### src/rtl/dma_pkg.sv
// ---------------------------------------------------------------------------
// dma_pkg
// Shared types and helpers for the DMA write-side master.
//   state_e         : write-master FSM states
//   RESP_OKAY/SLVERR: AXI write response codes
//   wstrb_from_rem  : byte strobe for a beat given the bytes still to move
// ---------------------------------------------------------------------------
package dma_pkg;

    typedef enum logic [2:0] {
        ST_IDLE,
        ST_FETCH,
        ST_ISSUE,
        ST_RESP,
        ST_DONE
    } state_e;

    localparam logic [1:0] RESP_OKAY   = 2'b00;
    localparam logic [1:0] RESP_SLVERR = 2'b10;

    // Full word when at least four bytes remain, otherwise a low-aligned mask.
    function automatic logic [3:0] wstrb_from_rem(input int unsigned rem);
        logic [3:0] strb;
        if (rem >= 4)
            strb = 4'hF;
        else if (rem == 3)
            strb = 4'h7;
        else if (rem == 2)
            strb = 4'h3;
        else if (rem == 1)
            strb = 4'h1;
        else
            strb = 4'h0;
        return strb;
    endfunction

endpackage

### src/rtl/dma_axil_write_master.sv
// ---------------------------------------------------------------------------
// dma_axil_write_master
// Drains words from the DMA internal stream and writes them to a destination
// AXI4-Lite slave as single-beat writes to incrementing word addresses.
// The last beat of a command is byte-masked through WSTRB.
//
// Ports
//   clk, rst              : clock (posedge), asynchronous active-low reset
//   start, dst_addr,
//   length                : command strobe, byte address, byte count
//   busy, done, error     : status back to the DMA control block
//   s_data/s_valid/s_ready: stream input from the read side
//   AW*, W*, B*           : AXI4-Lite write channels toward the slave
// ---------------------------------------------------------------------------
module dma_axil_write_master
    import dma_pkg::*;
#(
    parameter int unsigned DATAWIDTH  = 32,
    parameter int unsigned MAX_LENGTH = 16,
    parameter int unsigned LEN        = $clog2(MAX_LENGTH) + 1
) (
    input  logic                 clk,
    input  logic                 rst,

    input  logic                 start,
    input  logic [DATAWIDTH-1:0] dst_addr,
    input  logic [LEN-1:0]       length,
    output logic                 busy,
    output logic                 done,
    output logic                 error,

    input  logic [DATAWIDTH-1:0] s_data,
    input  logic                 s_valid,
    output logic                 s_ready,

    output logic [DATAWIDTH-1:0] AWADDR,
    output logic                 AWVALID,
    output logic [2:0]           AWPROT,
    input  logic                 AWREADY,
    output logic [DATAWIDTH-1:0] WDATA,
    output logic [3:0]           WSTRB,
    output logic                 WVALID,
    input  logic                 WREADY,
    input  logic [1:0]           BRESP,
    input  logic                 BVALID,
    output logic                 BREADY
);

    state_e               state_q;
    logic [DATAWIDTH-1:0] cur_addr_q;
    logic [LEN-1:0]       rem_q;
    logic                 busy_q;
    logic                 done_q;
    logic                 error_q;
    logic                 s_ready_q;
    logic                 awvalid_q;
    logic                 wvalid_q;
    logic                 bready_q;
    logic [DATAWIDTH-1:0] awaddr_q;
    logic [DATAWIDTH-1:0] wdata_q;
    logic [3:0]           wstrb_q;
    logic                 aw_done_q;
    logic                 w_done_q;

    logic                 s_hs;
    logic                 aw_hs;
    logic                 w_hs;
    logic                 b_hs;
    logic                 len_too_long;
    logic [LEN-1:0]       rem_d;
    logic [DATAWIDTH-1:0] addr_d;
    logic [DATAWIDTH-1:0] start_addr_d;

    always_comb begin
        s_hs         = s_valid & s_ready_q;
        aw_hs        = awvalid_q & AWREADY;
        w_hs         = wvalid_q & WREADY;
        b_hs         = BVALID & bready_q;
        len_too_long = 32'(length) > MAX_LENGTH;
        rem_d        = (rem_q >= LEN'(4)) ? rem_q - LEN'(4) : '0;
        addr_d       = cur_addr_q + DATAWIDTH'(4);
        start_addr_d = dst_addr & ~DATAWIDTH'(3);
    end

    always_ff @(posedge clk or negedge rst) begin
        if (!rst) begin
            state_q    <= ST_IDLE;
            cur_addr_q <= '0;
            rem_q      <= '0;
            busy_q     <= 1'b0;
            done_q     <= 1'b0;
            error_q    <= 1'b0;
            s_ready_q  <= 1'b0;
            awvalid_q  <= 1'b0;
            wvalid_q   <= 1'b0;
            bready_q   <= 1'b0;
            awaddr_q   <= '0;
            wdata_q    <= '0;
            wstrb_q    <= '0;
            aw_done_q  <= 1'b0;
            w_done_q   <= 1'b0;
        end else begin
            case (state_q)
                ST_IDLE: begin
                    if (start) begin
                        cur_addr_q <= start_addr_d;
                        rem_q      <= length;
                        error_q    <= 1'b0;
                        busy_q     <= 1'b1;
                        if (length == '0) begin
                            state_q <= ST_DONE;
                        end else if (len_too_long) begin
                            error_q <= 1'b1;
                            state_q <= ST_DONE;
                        end else begin
                            s_ready_q <= 1'b1;
                            state_q   <= ST_FETCH;
                        end
                    end
                end

                ST_FETCH: begin
                    if (s_hs) begin
                        s_ready_q <= 1'b0;
                        wdata_q   <= s_data;
                        awaddr_q  <= cur_addr_q;
                        wstrb_q   <= wstrb_from_rem(32'(rem_q));
                        awvalid_q <= 1'b1;
                        wvalid_q  <= 1'b1;
                        state_q   <= ST_ISSUE;
                    end
                end

                // AW and W complete independently; the done flags remember
                // a channel that finished in an earlier cycle.
                ST_ISSUE: begin
                    if (aw_hs) begin
                        awvalid_q <= 1'b0;
                        aw_done_q <= 1'b1;
                    end
                    if (w_hs) begin
                        wvalid_q <= 1'b0;
                        w_done_q <= 1'b1;
                    end
                    if ((aw_done_q | aw_hs) & (w_done_q | w_hs)) begin
                        aw_done_q <= 1'b0;
                        w_done_q  <= 1'b0;
                        bready_q  <= 1'b1;
                        state_q   <= ST_RESP;
                    end
                end

                ST_RESP: begin
                    if (b_hs) begin
                        bready_q <= 1'b0;
                        if (BRESP != RESP_OKAY) begin
                            error_q <= 1'b1;
                            state_q <= ST_DONE;
                        end else begin
                            rem_q      <= rem_d;
                            cur_addr_q <= addr_d;
                            if (rem_d == '0) begin
                                state_q <= ST_DONE;
                            end else begin
                                s_ready_q <= 1'b1;
                                state_q   <= ST_FETCH;
                            end
                        end
                    end
                end

                // First DONE cycle raises done; second drops done and busy
                // together, so start stays ignored while done is visible.
                ST_DONE: begin
                    if (!done_q) begin
                        done_q <= 1'b1;
                    end else begin
                        done_q  <= 1'b0;
                        busy_q  <= 1'b0;
                        state_q <= ST_IDLE;
                    end
                end

                default: state_q <= ST_IDLE;
            endcase
        end
    end

    assign busy    = busy_q;
    assign done    = done_q;
    assign error   = error_q;
    assign s_ready = s_ready_q;
    assign AWADDR  = awaddr_q;
    assign AWVALID = awvalid_q;
    assign AWPROT  = 3'b000;
    assign WDATA   = wdata_q;
    assign WSTRB   = wstrb_q;
    assign WVALID  = wvalid_q;
    assign BREADY  = bready_q;

endmodule
### config.mk
export PLATFORM = asap7
export DESIGN_NAME = dma_axil_write_master
export DESIGN_NICKNAME = d
export VERILOG_FILES = /design/src/rtl/dma_pkg.sv /design/src/rtl/dma_axil_write_master.sv
export SDC_FILE = /design/constraint.sdc
export NUM_CORES = 1
export LEC_CHECK = 0
export BUFFER_PORTS_ARGS = -buffer_cell BUFx2_ASAP7_75t_R
export CAP_MARGIN = 30
export CELL_PAD_IN_SITES_DETAIL_PLACEMENT = 0
export CELL_PAD_IN_SITES_GLOBAL_PLACEMENT = 1
export CORE_AREA = 1 1 16.7 13.8
export CORNER = TC
export CTS_CLUSTER_SIZE = 10
export DETAILED_ROUTE_END_ITERATION = 7
export DIE_AREA = 0 0 17.7 14.8
export GPL_TIMING_DRIVEN = 0
export PLACE_DENSITY_LB_ADDON = 0.1
export RECOVER_POWER = 25
export SLEW_MARGIN = 10
export SYNTH_ARGS = -nofsm -noshare
export SYNTH_HDL_FRONTEND = slang
export SYNTH_SLANG_ARGS = --single-unit
export TNS_END_PERCENT = 50
### constraint.sdc
# times in ps, capacitances in fF
create_clock -name clk -period 690 [get_ports clk]
set_input_delay 172.5 -clock clk [delete_from_list [all_inputs] [get_ports clk]]
set_output_delay 172.5 -clock clk [all_outputs]
set_load 1 [all_outputs]
After elaboration in Yosys (flattened, before gate mapping)
Index checks and enable logic that the tools add are counted.

Add/sub/neg operators: 2. Multipliers: 0. Divide/modulo/power cells: 0. $lt $le $gt $ge: 3. Equality and inequality tests: 19. Shifts and indexed selects: 0. Multiplexer cells: 53. Bitwise gates (word level): 7. Reductions and logical operators: 22.

Operators by type and width (number): $mux 32 (3); $pmux 32 s2 (1); $add 32x3->32 const B (1); $mux 3 (10); $mux 1 (25); $ne 2x2->1 const B (12); $mux 5 (4); $pmux 3 s5 (1); $reduce_bool 2->1 (7); $reduce_and 3->1 (4); $eq 5x2->1 const B (2); $ge 5x3->1 const B (2); $logic_not 5->1 (2); $pmux 1 s2 (5); $pmux 5 s2 (1); $reduce_and 4->1 (2); $reduce_and 8->1 (1); $eq 3x2->1 const B (2); $reduce_and 2->1 (3); $and 1x1->1 (5); $eq 5x1->1 const B (1); $gt 5x5->1 const B (1); $reduce_and 5->1 (1); $sub 5x3->5 const B (1); other kinds (8) (9).

Register bits: 117. Latch bits: 0. Bits in writable memories: 0. Memory bits (read-only): 0. Input bits: 78. Memories kept: 0.

Logic depth before layout (Yosys ltp)
Gate-level depths: netlist of run 1.

Word-level depth: 7. Depth in mapped cells: 8.

Worst setup path after synthesis of run 1
Ideal clock, no wire load.

Path type: input to register. Start point: input port BRESP[0]. End point: register cur_addr_q[10]. Setup time: 20.5 ps. Arrival time: 345.0 ps. Setup slack: 324.5 ps. Stages on the path: 6. Buffers on the path: 1. Cell sequence: NOR2x1 > OR3x1 > NAND3x1 > BUFx2 > AO211x2 > AO22x1.

Cells in the longest elaborated chain, start to end: 3.

Ends and longest elaborated chain: start: declaration (RTL line dma_axil_write_master.sv:44) `input logic [1:0] BRESP,`; $reduce_bool 2->1 (RTL line dma_axil_write_master.sv:156) `if (BRESP != RESP_OKAY) begin`; $ne 2x2->1 (no line); $reduce_and 4->1 (no line); end signal: assignment (RTL line dma_axil_write_master.sv:106) `cur_addr_q <= start_addr_d;`; end signal: assignment (RTL line dma_axil_write_master.sv:161) `cur_addr_q <= addr_d;`; end: declaration (RTL line dma_axil_write_master.sv:50) `logic [DATAWIDTH-1:0] cur_addr_q;`.

No other way between the ends. A chain may end at the register's enable or synchronous reset.

Worst setup path in the final report of run 1
Start point: register bready_q, in the netlist BREADY. End point: output port BREADY.

RTL lines: start: declaration (RTL line dma_axil_write_master.sv:58) `logic bready_q;`; start signal: assignment (RTL line dma_axil_write_master.sv:96) `bready_q <= 1'b0;`; start signal: assignment (RTL line dma_axil_write_master.sv:148) `bready_q <= 1'b1;`; start signal: assignment (RTL line dma_axil_write_master.sv:155) `bready_q <= 1'b0;`; end: declaration (RTL line dma_axil_write_master.sv:46) `output logic BREADY`.

No word-level cell between the ends.

==> impl_metrics.yaml, run 1 <==
drt:
  vias: 6807
  drt_first_pass_iters: 4
  wl_m2_um: 819
  routed-wl-m4_um: 187
  routed_wl_um: 2060
  drt_iter0_drc: 162
  antenna_left: 0
  drc: 0
  viasPerCell: 6.76
  wl_m3_um: 952
  routedWlPerCell_um: 2.05
die:
  die_width_um: 17.7
  die-area_sq_um: 262
  rows: 47
  initial_core_util: 0.435
  die_height_um: 14.8
  ioPinCount: 156
  design.core.area_sq_um: 199
global_routing:
  grt_busiest_layer: "M2"
  use_m2: 0.222
  grt_max_degree: 43
  first_global_vias: 6281
  grt_pass1_wl_um: 3170
  grt_overflow: 0
  m4_usage: 0.0332
  grt_util_all_layers: 0.0958
  m3_usage: 0.183
min_path:
  min-delay-start: "WSTRB[0]"
  hp-class: "reg -> reg"
cts:
  hold_buffers: 0
  clock-root-buffer: "BUFx4"
  clk_pin_slew_ps: 14
  clock_sinks: 113
  cts.path.max_buffers: 2
  cts_resized: 0
  cts_buffers: 17
  insertion_delay_ps: 83
  cts_tree: "done"
  cts_setup_buffers: 0
  h-tree-depth: 4
synth:
  synthCells: 615
  synthArstFlopShare: 1.00
  syn_area_sq_um: 86.5
  synth_top_cell_by_area: "DFFASRHQNx1"
  ys_top_cells_by_area: "DFFASRHQNx1 50%, AO21x1 6.0%, INVx1 5.9%"
  ys.flop_type: "DFFASRHQNx1"
  yosys_warnings: 1
  ys_seq_area_frac: 0.495
  synth_cell_type_count: 38
  synth_top_area_share: 0.495
  synth_seq_cells: 113
  avgSynthCellArea_sq_um: 0.141
setup_path:
  start_kind: "flop"
  startpoint: "BREADY"
  cp.arrival_ps: 198
  regToRegSetupSlack_ps: 323
  path_max_fanout: 7
  rr_startpoint: "state_q[1]"
  required_ps: 518
  worstSetupEndpointType: "primary output"
  crit_type: "reg -> out"
placed_design:
  port_buffers: 148
  dp_slack_ps: 274
  gp_congestion: 0.580
  dp_hpwl_um: 1560
timing:
  fin_skew_ps: 5.04
  fin_ws_ps: 319
  fmax_mhz: 2700
  hold_viol: 0
  post-route-period-util: 0.538
  max_slew_margin: 0.342
  setup_viol: 0
  drv_slew: 0
  tns_ps: 0
  period_minus_slack_ps: 371
  worstMarginPinSlew_ps: 210
  rsz0062_at_grt: "false"
  whs_ps: 58.5
job:
  cap_violations: 0
power:
  p_leak_nw: 78.4
  p_per_area_mw_per_mm2: 9600
  ir_drop_mv: 3.23
final_layout:
  area_delta_synth_final_pct: 28.0
  mostFrequentLayoutCells: "189 x BUFx2, 117 x INVx1, 113 x DFFASRHQNx1, 113 x TIEHIx1, 59 x AO21x1"
  antennaDiodeCount: 0
  layout-drive-gt1-share: 0.364
  layout_commonest_cell: "BUFx2"
  nets: 978
run_status:
  outcome: "finished, final reports clean"
-- per-stage QoR --
stage | area (sq um) | util | power, mW | cells
after floorplan | 91.6 | - | 0.721 | 731
after global placement | 105 | 0.529 | 0.841 | 973
after detailed placement | 106 | 0.534 | 0.847 | 975
after CTS | 111 | 0.559 | 1.07 | 1007
after global routing | 111 | 0.557 | 1.10 | 1007
final | 111 | 0.557 | 1.06 | 1007
-- Yosys cell counts, drive strengths merged, types with 3 or more instances --
library cell and instances:
NAND2 45, AOI21 10, NOR2 10, AO221 9, AO222 5, DFFASRHQN 113, OR3 19, AO22 4
OR4 12, AOI22 5, OA222 3, OA21 42, AND4 5, NOR3 3, OR5 6, OAI22 7
AND2 40, AND3 13, AO21 59, XNOR2 4, INV 117, OR2 7, AO32 10, BUF 44
OAI21 10
-- state kept, by name (all words and copies together), names as in the netlist --
register    flops
WDATA          32
AWADDR         30
cur_addr_q     30
rem_q           5
WSTRB           4
state_q         3
AWVALID         1
BREADY          1
WVALID          1
aw_done_q       1
busy            1
done            1
error           1
s_ready         1
w_done_q        1
-- worst max-delay path, stage by stage, from the launching register on --
cell         delay, ps
DFFASRHQNx1         55
INVx1               31
BUFx2               29
-- worst paths after layout --
path                                        to  depth (start not counted)
worst max-delay path                    BREADY                          2
worst min-delay path                  WSTRB[0]                          1
worst max register to register  cur_addr_q[25]                          8
worst min register to register        WSTRB[0]                          1
max in group asynchronous           AWADDR[23]                          3
min in group asynchronous            WDATA[22]                          1
-- cell families after synthesis --
kind of cell,after synthesis,share of synthesized area
xor gates and xnor gates,5,0.00944
AOI/OAI and AO/OA,171,0.222
other,2,0.00101
and+or+nand+nor,163,0.174
buffers and inverters,161,0.0984
DFF,113,0.495
-- final cells by class --
class                           count  area [sq um]
Fill cell                        1095          88.0
Sequential cell                   113          42.8
Multi-Input combinational cell    339          35.1
Timing Repair Buffer              150          11.3
Tie cell                          118          5.16
Inverter                          117          5.12
Clock buffer                       22          4.23
Buffer                             44          3.40
Tap cell                           94          2.74
Clock inverter                     10         0.889
-- metal layers --
layer,part of all wire,vias up
M6,0,0
M7,0,-
M3,0.46,435
M1,-,2494
M4,0.091,122
M5,0.051,0
M2,0.40,3756
-- report_power, final --
group          internal (mW)  leakage, nW  switching, mW
logic                  0.228         51.2          0.229
registers              0.324         19.9         0.0616
clock network          0.132         7.31         0.0888
(Power assumes the default switching activity.)
==> run 2: changes to the inputs <==
- CORE_AREA: 1 1 16.7 13.8 -> 1 1 16.8 13.9
- DIE_AREA: 0 0 17.7 14.8 -> 0 0 17.8 14.9
- clock period: 690 -> 350 ps (I/O delays scaled with it)
==> run 2 against run 1 <==
Net effect:
- final cell count rose by 0.50%
- total power rose by 98%
- sequential power rose by 97%
- routed wire length rose by 2.6%
- count of clock-buffer cells in the layout fell by 1
- register-to-register slack got worse by 320 ps
- sequential cell count did not move
- critical path type is now reg -> reg
- critical endpoint is now cur_addr_q[18]
- largest cell class unchanged
- highest routed layer unchanged
==> impl_metrics.yaml, run 2 (synthesis gave the netlist of run 1 again) <==
final_layout:
  multi_input_area_sq_um: 35.2
  nets: 983
  largest_reg_flops: 32
  area_delta_synth_final_pct: 28.1
  layout_commonest_cell: "BUFx2"
  num-fill-cells: 1090
  fin_cells: 1012
  stdcell_area_sq_um: 111
  antennaDiodeCount: 0
  fin_util: 0.554
  seq_area_sq_um: 42.8
  mostFrequentLayoutCells: "188 x BUFx2, 116 x INVx1, 113 x DFFASRHQNx1, 113 x TIEHIx1, 59 x AO21x1"
  layout-drive-gt1-share: 0.369
cts:
  h-tree-depth: 4
  insertion_delay_ps: 84
  hold_buffers: 0
  clock-root-buffer: "BUFx4"
  cts.path.max_buffers: 2
  cts_buffers: 17
  clk_pin_slew_ps: 16
  clock_sinks: 113
  cts_tree: "done"
placed_design:
  port_buffers: 148
  gp_congestion: 0.572
  dpl_cell_area_sq_um: 106
  dp_hpwl_um: 1560
  dp_cells: 975
power:
  p_per_area_mw_per_mm2: 19000
  finalPower_mw: 2.10
  ir_drop_mv: 6.22
  p_leak_nw: 78.5
global_routing:
  grt_util_all_layers: 0.0969
  grt_max_degree: 52
  grt_overflow: 0
  grt_pass1_wl_um: 3290
  first_global_vias: 6443
drt:
  drc: 0
  antenna_left: 0
  routedWlPerCell_um: 2.09
  viasPerCell: 6.77
  drt_iter0_drc: 140
  vias: 6847
  drt_first_pass_iters: 4
  routed_wl_um: 2120
timing:
  fin_skew_ps: 5.34
  post-route-period-util: 0.990
  drv_slew: 0
  period_minus_slack_ps: 347
  worstMarginPinSlew_ps: 239
  hold_viol: 0
  setup_viol: 0
  max_slew_margin: 0.252
  fmax_mhz: 2880
min_path:
  hp-class: "in -> async"
setup_path:
  required_ps: 411
  cp.arrival_ps: 408
  start_kind: "flop"
  path_max_fanout: 10
  crit_path_cell_trace: "BUFx6f, OR4x1, OR5x1, BUFx3, BUFx6f, OR4x1, AO21x1, AOI22x1"
  slowest_delay_ps: 60
  crit_slowest_cell: "DFFASRHQNx1"
  worstSetupEndpointType: "flop"
  crit_type: "reg -> reg"
die:
  initial_core_util: 0.432
  ioPinCount: 156
  die-area_sq_um: 265
  die_width_um: 17.8
  die_height_um: 14.9
  design.core.area_sq_um: 200
  rows: 47
run_status:
  outcome: "finished, final reports clean"
job:
  cap_violations: 0
run 2: cell types whose count changed in the layout (fill, tap and decap cells not counted), sizes merged:
cell and delta:
BUF +4, INV +1
run 2: final cells by class:
| type | count | area share |
|---|---|---|
| timing repair buffer | 155 | 0.103 |
| tie | 118 | 0.0466 |
| clock buffer | 21 | 0.0360 |
| sequential | 113 | 0.386 |
| inverter | 117 | 0.0463 |
| tap | 94 | 0.0247 |
| clock inverter | 11 | 0.00868 |
| buffer | 44 | 0.0309 |
| multi-input combinational | 339 | 0.318 |
run 2: stage by stage:
step / worst slack [ps] / hold slack (ps) / TNS, ps
after floorplan: 12.9 / 55.3 / 0
after global placement: -8.30 / 57.5 / -21.1
after detailed placement: -12.2 / 57.6 / -37.9
after global routing: -0.371 / 18.1 / -0.371
final: 3.35 / 19.0 / 0
after CTS: -0.278 / 13.0 / -0.278
run 2: routing by layer:
metal / vias to the layer above / global-route usage / wire length [um]
M7: - / 0 / 0
M6: 0 / 0 / 0
M5: 0 / 0.0338 / 104
M4: 112 / 0.0353 / 187
M3: 434 / 0.180 / 981
M2: 3797 / 0.229 / 844
M1: 2504 / - / -
run 2: worst paths after layout:
kind / start / end / slack (ps) / depth (start not counted)
min reg2reg: WSTRB[2] / WSTRB[2] / 57 / 1
min in group clk: dst_addr[14] / cur_addr_q[14] / 25 / 3
max: cur_addr_q[2] / cur_addr_q[18] / 3 / 8
min: rst / AWADDR[28] / 19 / 1
max reg2reg: cur_addr_q[2] / cur_addr_q[18] / 3 / 8
max in group asynchronous: rst / WDATA[26] / 54 / 3
run 2: report_power, final:
part           total, mW  switching (mW)  internal, mW
combinational      0.915           0.458         0.457
clock              0.427           0.179         0.248
sequential         0.760           0.120         0.639
total               2.10           0.758          1.34
run 2: critical path, delay by kind of cell, from the launching register on:
family / cells / cell delay [ps]
simple gates: 3 / 140
flops: 1 / 60
compound gates: 2 / 41
buf+inv: 3 / 81
run 2: repair_timing:
item,in CTS,in global routing
gates resized for setup,3,2
setup endpoints to repair,13,5
pin swaps,1,1
gates cloned,0,0
setup buffers,1,4
==> run 3: changes to the inputs <==
- MAX_ROUTING_LAYER: not set -> M5
==> run 3 against run 2 <==
Net effect:
- worst setup slack lost 0.21 ps
- register-to-register slack barely moved
- via count decreased by 0.37%
- first-iteration DRC count is 5.7% lower
- combinational power barely moved
- critical path depth unchanged
- total power fell by 0.16%
- largest power group unchanged
- sequential cell count unchanged
- clock power about the same
- critical path type unchanged
- final area is 0.14% lower
- fmax is essentially flat
==> impl_metrics.yaml, run 3 (synthesis gave the netlist of run 1 again) <==
run_status:
  outcome: "finished, final reports clean"
setup_path:
  worstSetupEndpointType: "flop"
  start_kind: "flop"
  startpoint: "cur_addr_q[10]"
  reg2regPathDepth: 8
  slowest_delay_ps: 55
  endpoint: "cur_addr_q[18]"
  crit_slowest_cell: "DFFASRHQNx1"
  path_max_fanout: 10
  reg2reg_to: "cur_addr_q[18]"
  required_ps: 412
  crit_type: "reg -> reg"
  regToRegSetupSlack_ps: 3
  rr_startpoint: "cur_addr_q[10]"
  crit_path_cell_trace: "BUFx3, OR5x1, OR5x1, BUFx3, BUFx6f, OR4x1, AO21x1, AOI22x1"
  cp.arrival_ps: 409
final_layout:
  seq_area_sq_um: 42.8
  layout_commonest_cell: "BUFx2"
  fin_cells: 1010
  nets: 981
  stdcell_area_sq_um: 111
  area_delta_synth_final_pct: 27.9
  antennaDiodeCount: 0
  layout-drive-gt1-share: 0.367
  multi_input_area_sq_um: 35.2
  num-fill-cells: 1093
  mostFrequentLayoutCells: "188 x BUFx2, 117 x INVx1, 113 x DFFASRHQNx1, 113 x TIEHIx1, 59 x AO21x1"
  largest_reg_flops: 32
power:
  finalPower_mw: 2.10
  p_per_area_mw_per_mm2: 19000
  p_leak_nw: 78.2
  ir_drop_mv: 6.21
timing:
  fmax_mhz: 2880
  period_minus_slack_ps: 347
  worstMarginPinSlew_ps: 242
  fin_ws_ps: 3.14
  setup_viol: 0
  rsz0062_at_grt: "true"
  hold_viol: 0
  post-route-period-util: 0.991
  whs_ps: 19.6
  drv_slew: 0
  fin_skew_ps: 5.42
  max_slew_margin: 0.243
placed_design:
  dpl_cell_area_sq_um: 106
  port_buffers: 148
  dp_hpwl_um: 1560
  dp_slack_ps: -12.3
  gp_congestion: 0.596
  dp_cells: 975
cts:
  clk_pin_slew_ps: 15
  cts.path.max_buffers: 2
  cts_buffers: 17
  hold_buffers: 0
  h-tree-depth: 4
  insertion_delay_ps: 84
  clock-root-buffer: "BUFx4"
  clock_sinks: 113
  cts_tree: "done"
die:
  initial_core_util: 0.432
  rows: 47
  design.core.area_sq_um: 200
  die_height_um: 14.9
  die-area_sq_um: 265
  ioPinCount: 156
  die_width_um: 17.8
drt:
  drc: 0
  vias: 6822
  routedWlPerCell_um: 2.10
  drt_first_pass_iters: 4
  viasPerCell: 6.75
  routed_wl_um: 2120
  drt_iter0_drc: 132
  antenna_left: 0
global_routing:
  grt_max_degree: 52
  grt_pass1_wl_um: 3300
  first_global_vias: 6425
  grt_overflow: 0
  grt_util_all_layers: 0.126
job:
  cap_violations: 0
min_path:
  hp-class: "in -> async"
==> run 3: cell types whose count changed in the layout (fill, tap and decap cells not counted), sizes merged <==
cell / delta
BUF: -2
==> run 3: worst min-delay path by stage <==
| stage | from | end | slack [ps] |
|---|---|---|---|
| global placement | WSTRB[0] | WSTRB[0] | 58 |
| detailed placement | WSTRB[0] | WSTRB[0] | 58 |
| finish | rst | AWADDR[28] | 20 |
| floorplan | WSTRB[0] | WSTRB[0] | 55 |
| CTS | rst | AWADDR[28] | 13 |
| global route | rst | AWADDR[28] | 18 |
==> run 3: power by group <==
part           internal [mW]  switching, mW
clock                  0.248          0.179
sequential             0.639          0.119
combinational          0.455          0.459
total                   1.34          0.757
==> run 3: critical path: cells and delay by family, from the launching register on <==
family | cells | cell delay, ps
AND/OR/NAND/NOR | 3 | 141
buffers and inverters | 3 | 84
flip-flops | 1 | 55
AO/OA/AOI/OAI | 2 | 41
==> run 3: final cells by class <==
cell class | count | area share
tie | 118 | 0.0466
sequential | 113 | 0.387
tap | 94 | 0.0248
clock buffer | 21 | 0.0361
multi-input combinational | 339 | 0.318
buffer | 44 | 0.0312
clock inverter | 11 | 0.00869
inverter | 117 | 0.0462
timing repair buffer | 153 | 0.101
==> run 3: routing by layer <==
| layer | global-route usage | wire, um | part of all wire |
|---|---|---|---|
| M6 | - | 0 | 0 |
| M7 | - | 0 | 0 |
| M5 | 0.0345 | 107 | 0.051 |
| M4 | 0.0328 | 181 | 0.086 |
| M3 | 0.180 | 971 | 0.46 |
| M2 | 0.232 | 855 | 0.40 |
==> run 3: repair_timing <==
item	CTS	global route
gates resized for setup	4	1
pin swaps	1	0
endpoints found under the setup margin	13	2
cloned	0	0
setup buffers	3	0
==> run 3: stage by stage <==
| stage | setup TNS, ps | utilization |
|---|---|---|
| 6_report | 0 | 0.553 |
| 5_1_grt | -1.88 | 0.553 |
| 4_1_cts | 0 | 0.556 |
| 3_5_place_dp | -38.5 | 0.529 |
| 3_3_place_gp | -21.4 | 0.525 |
| 2_1_floorplan | 0 | - |
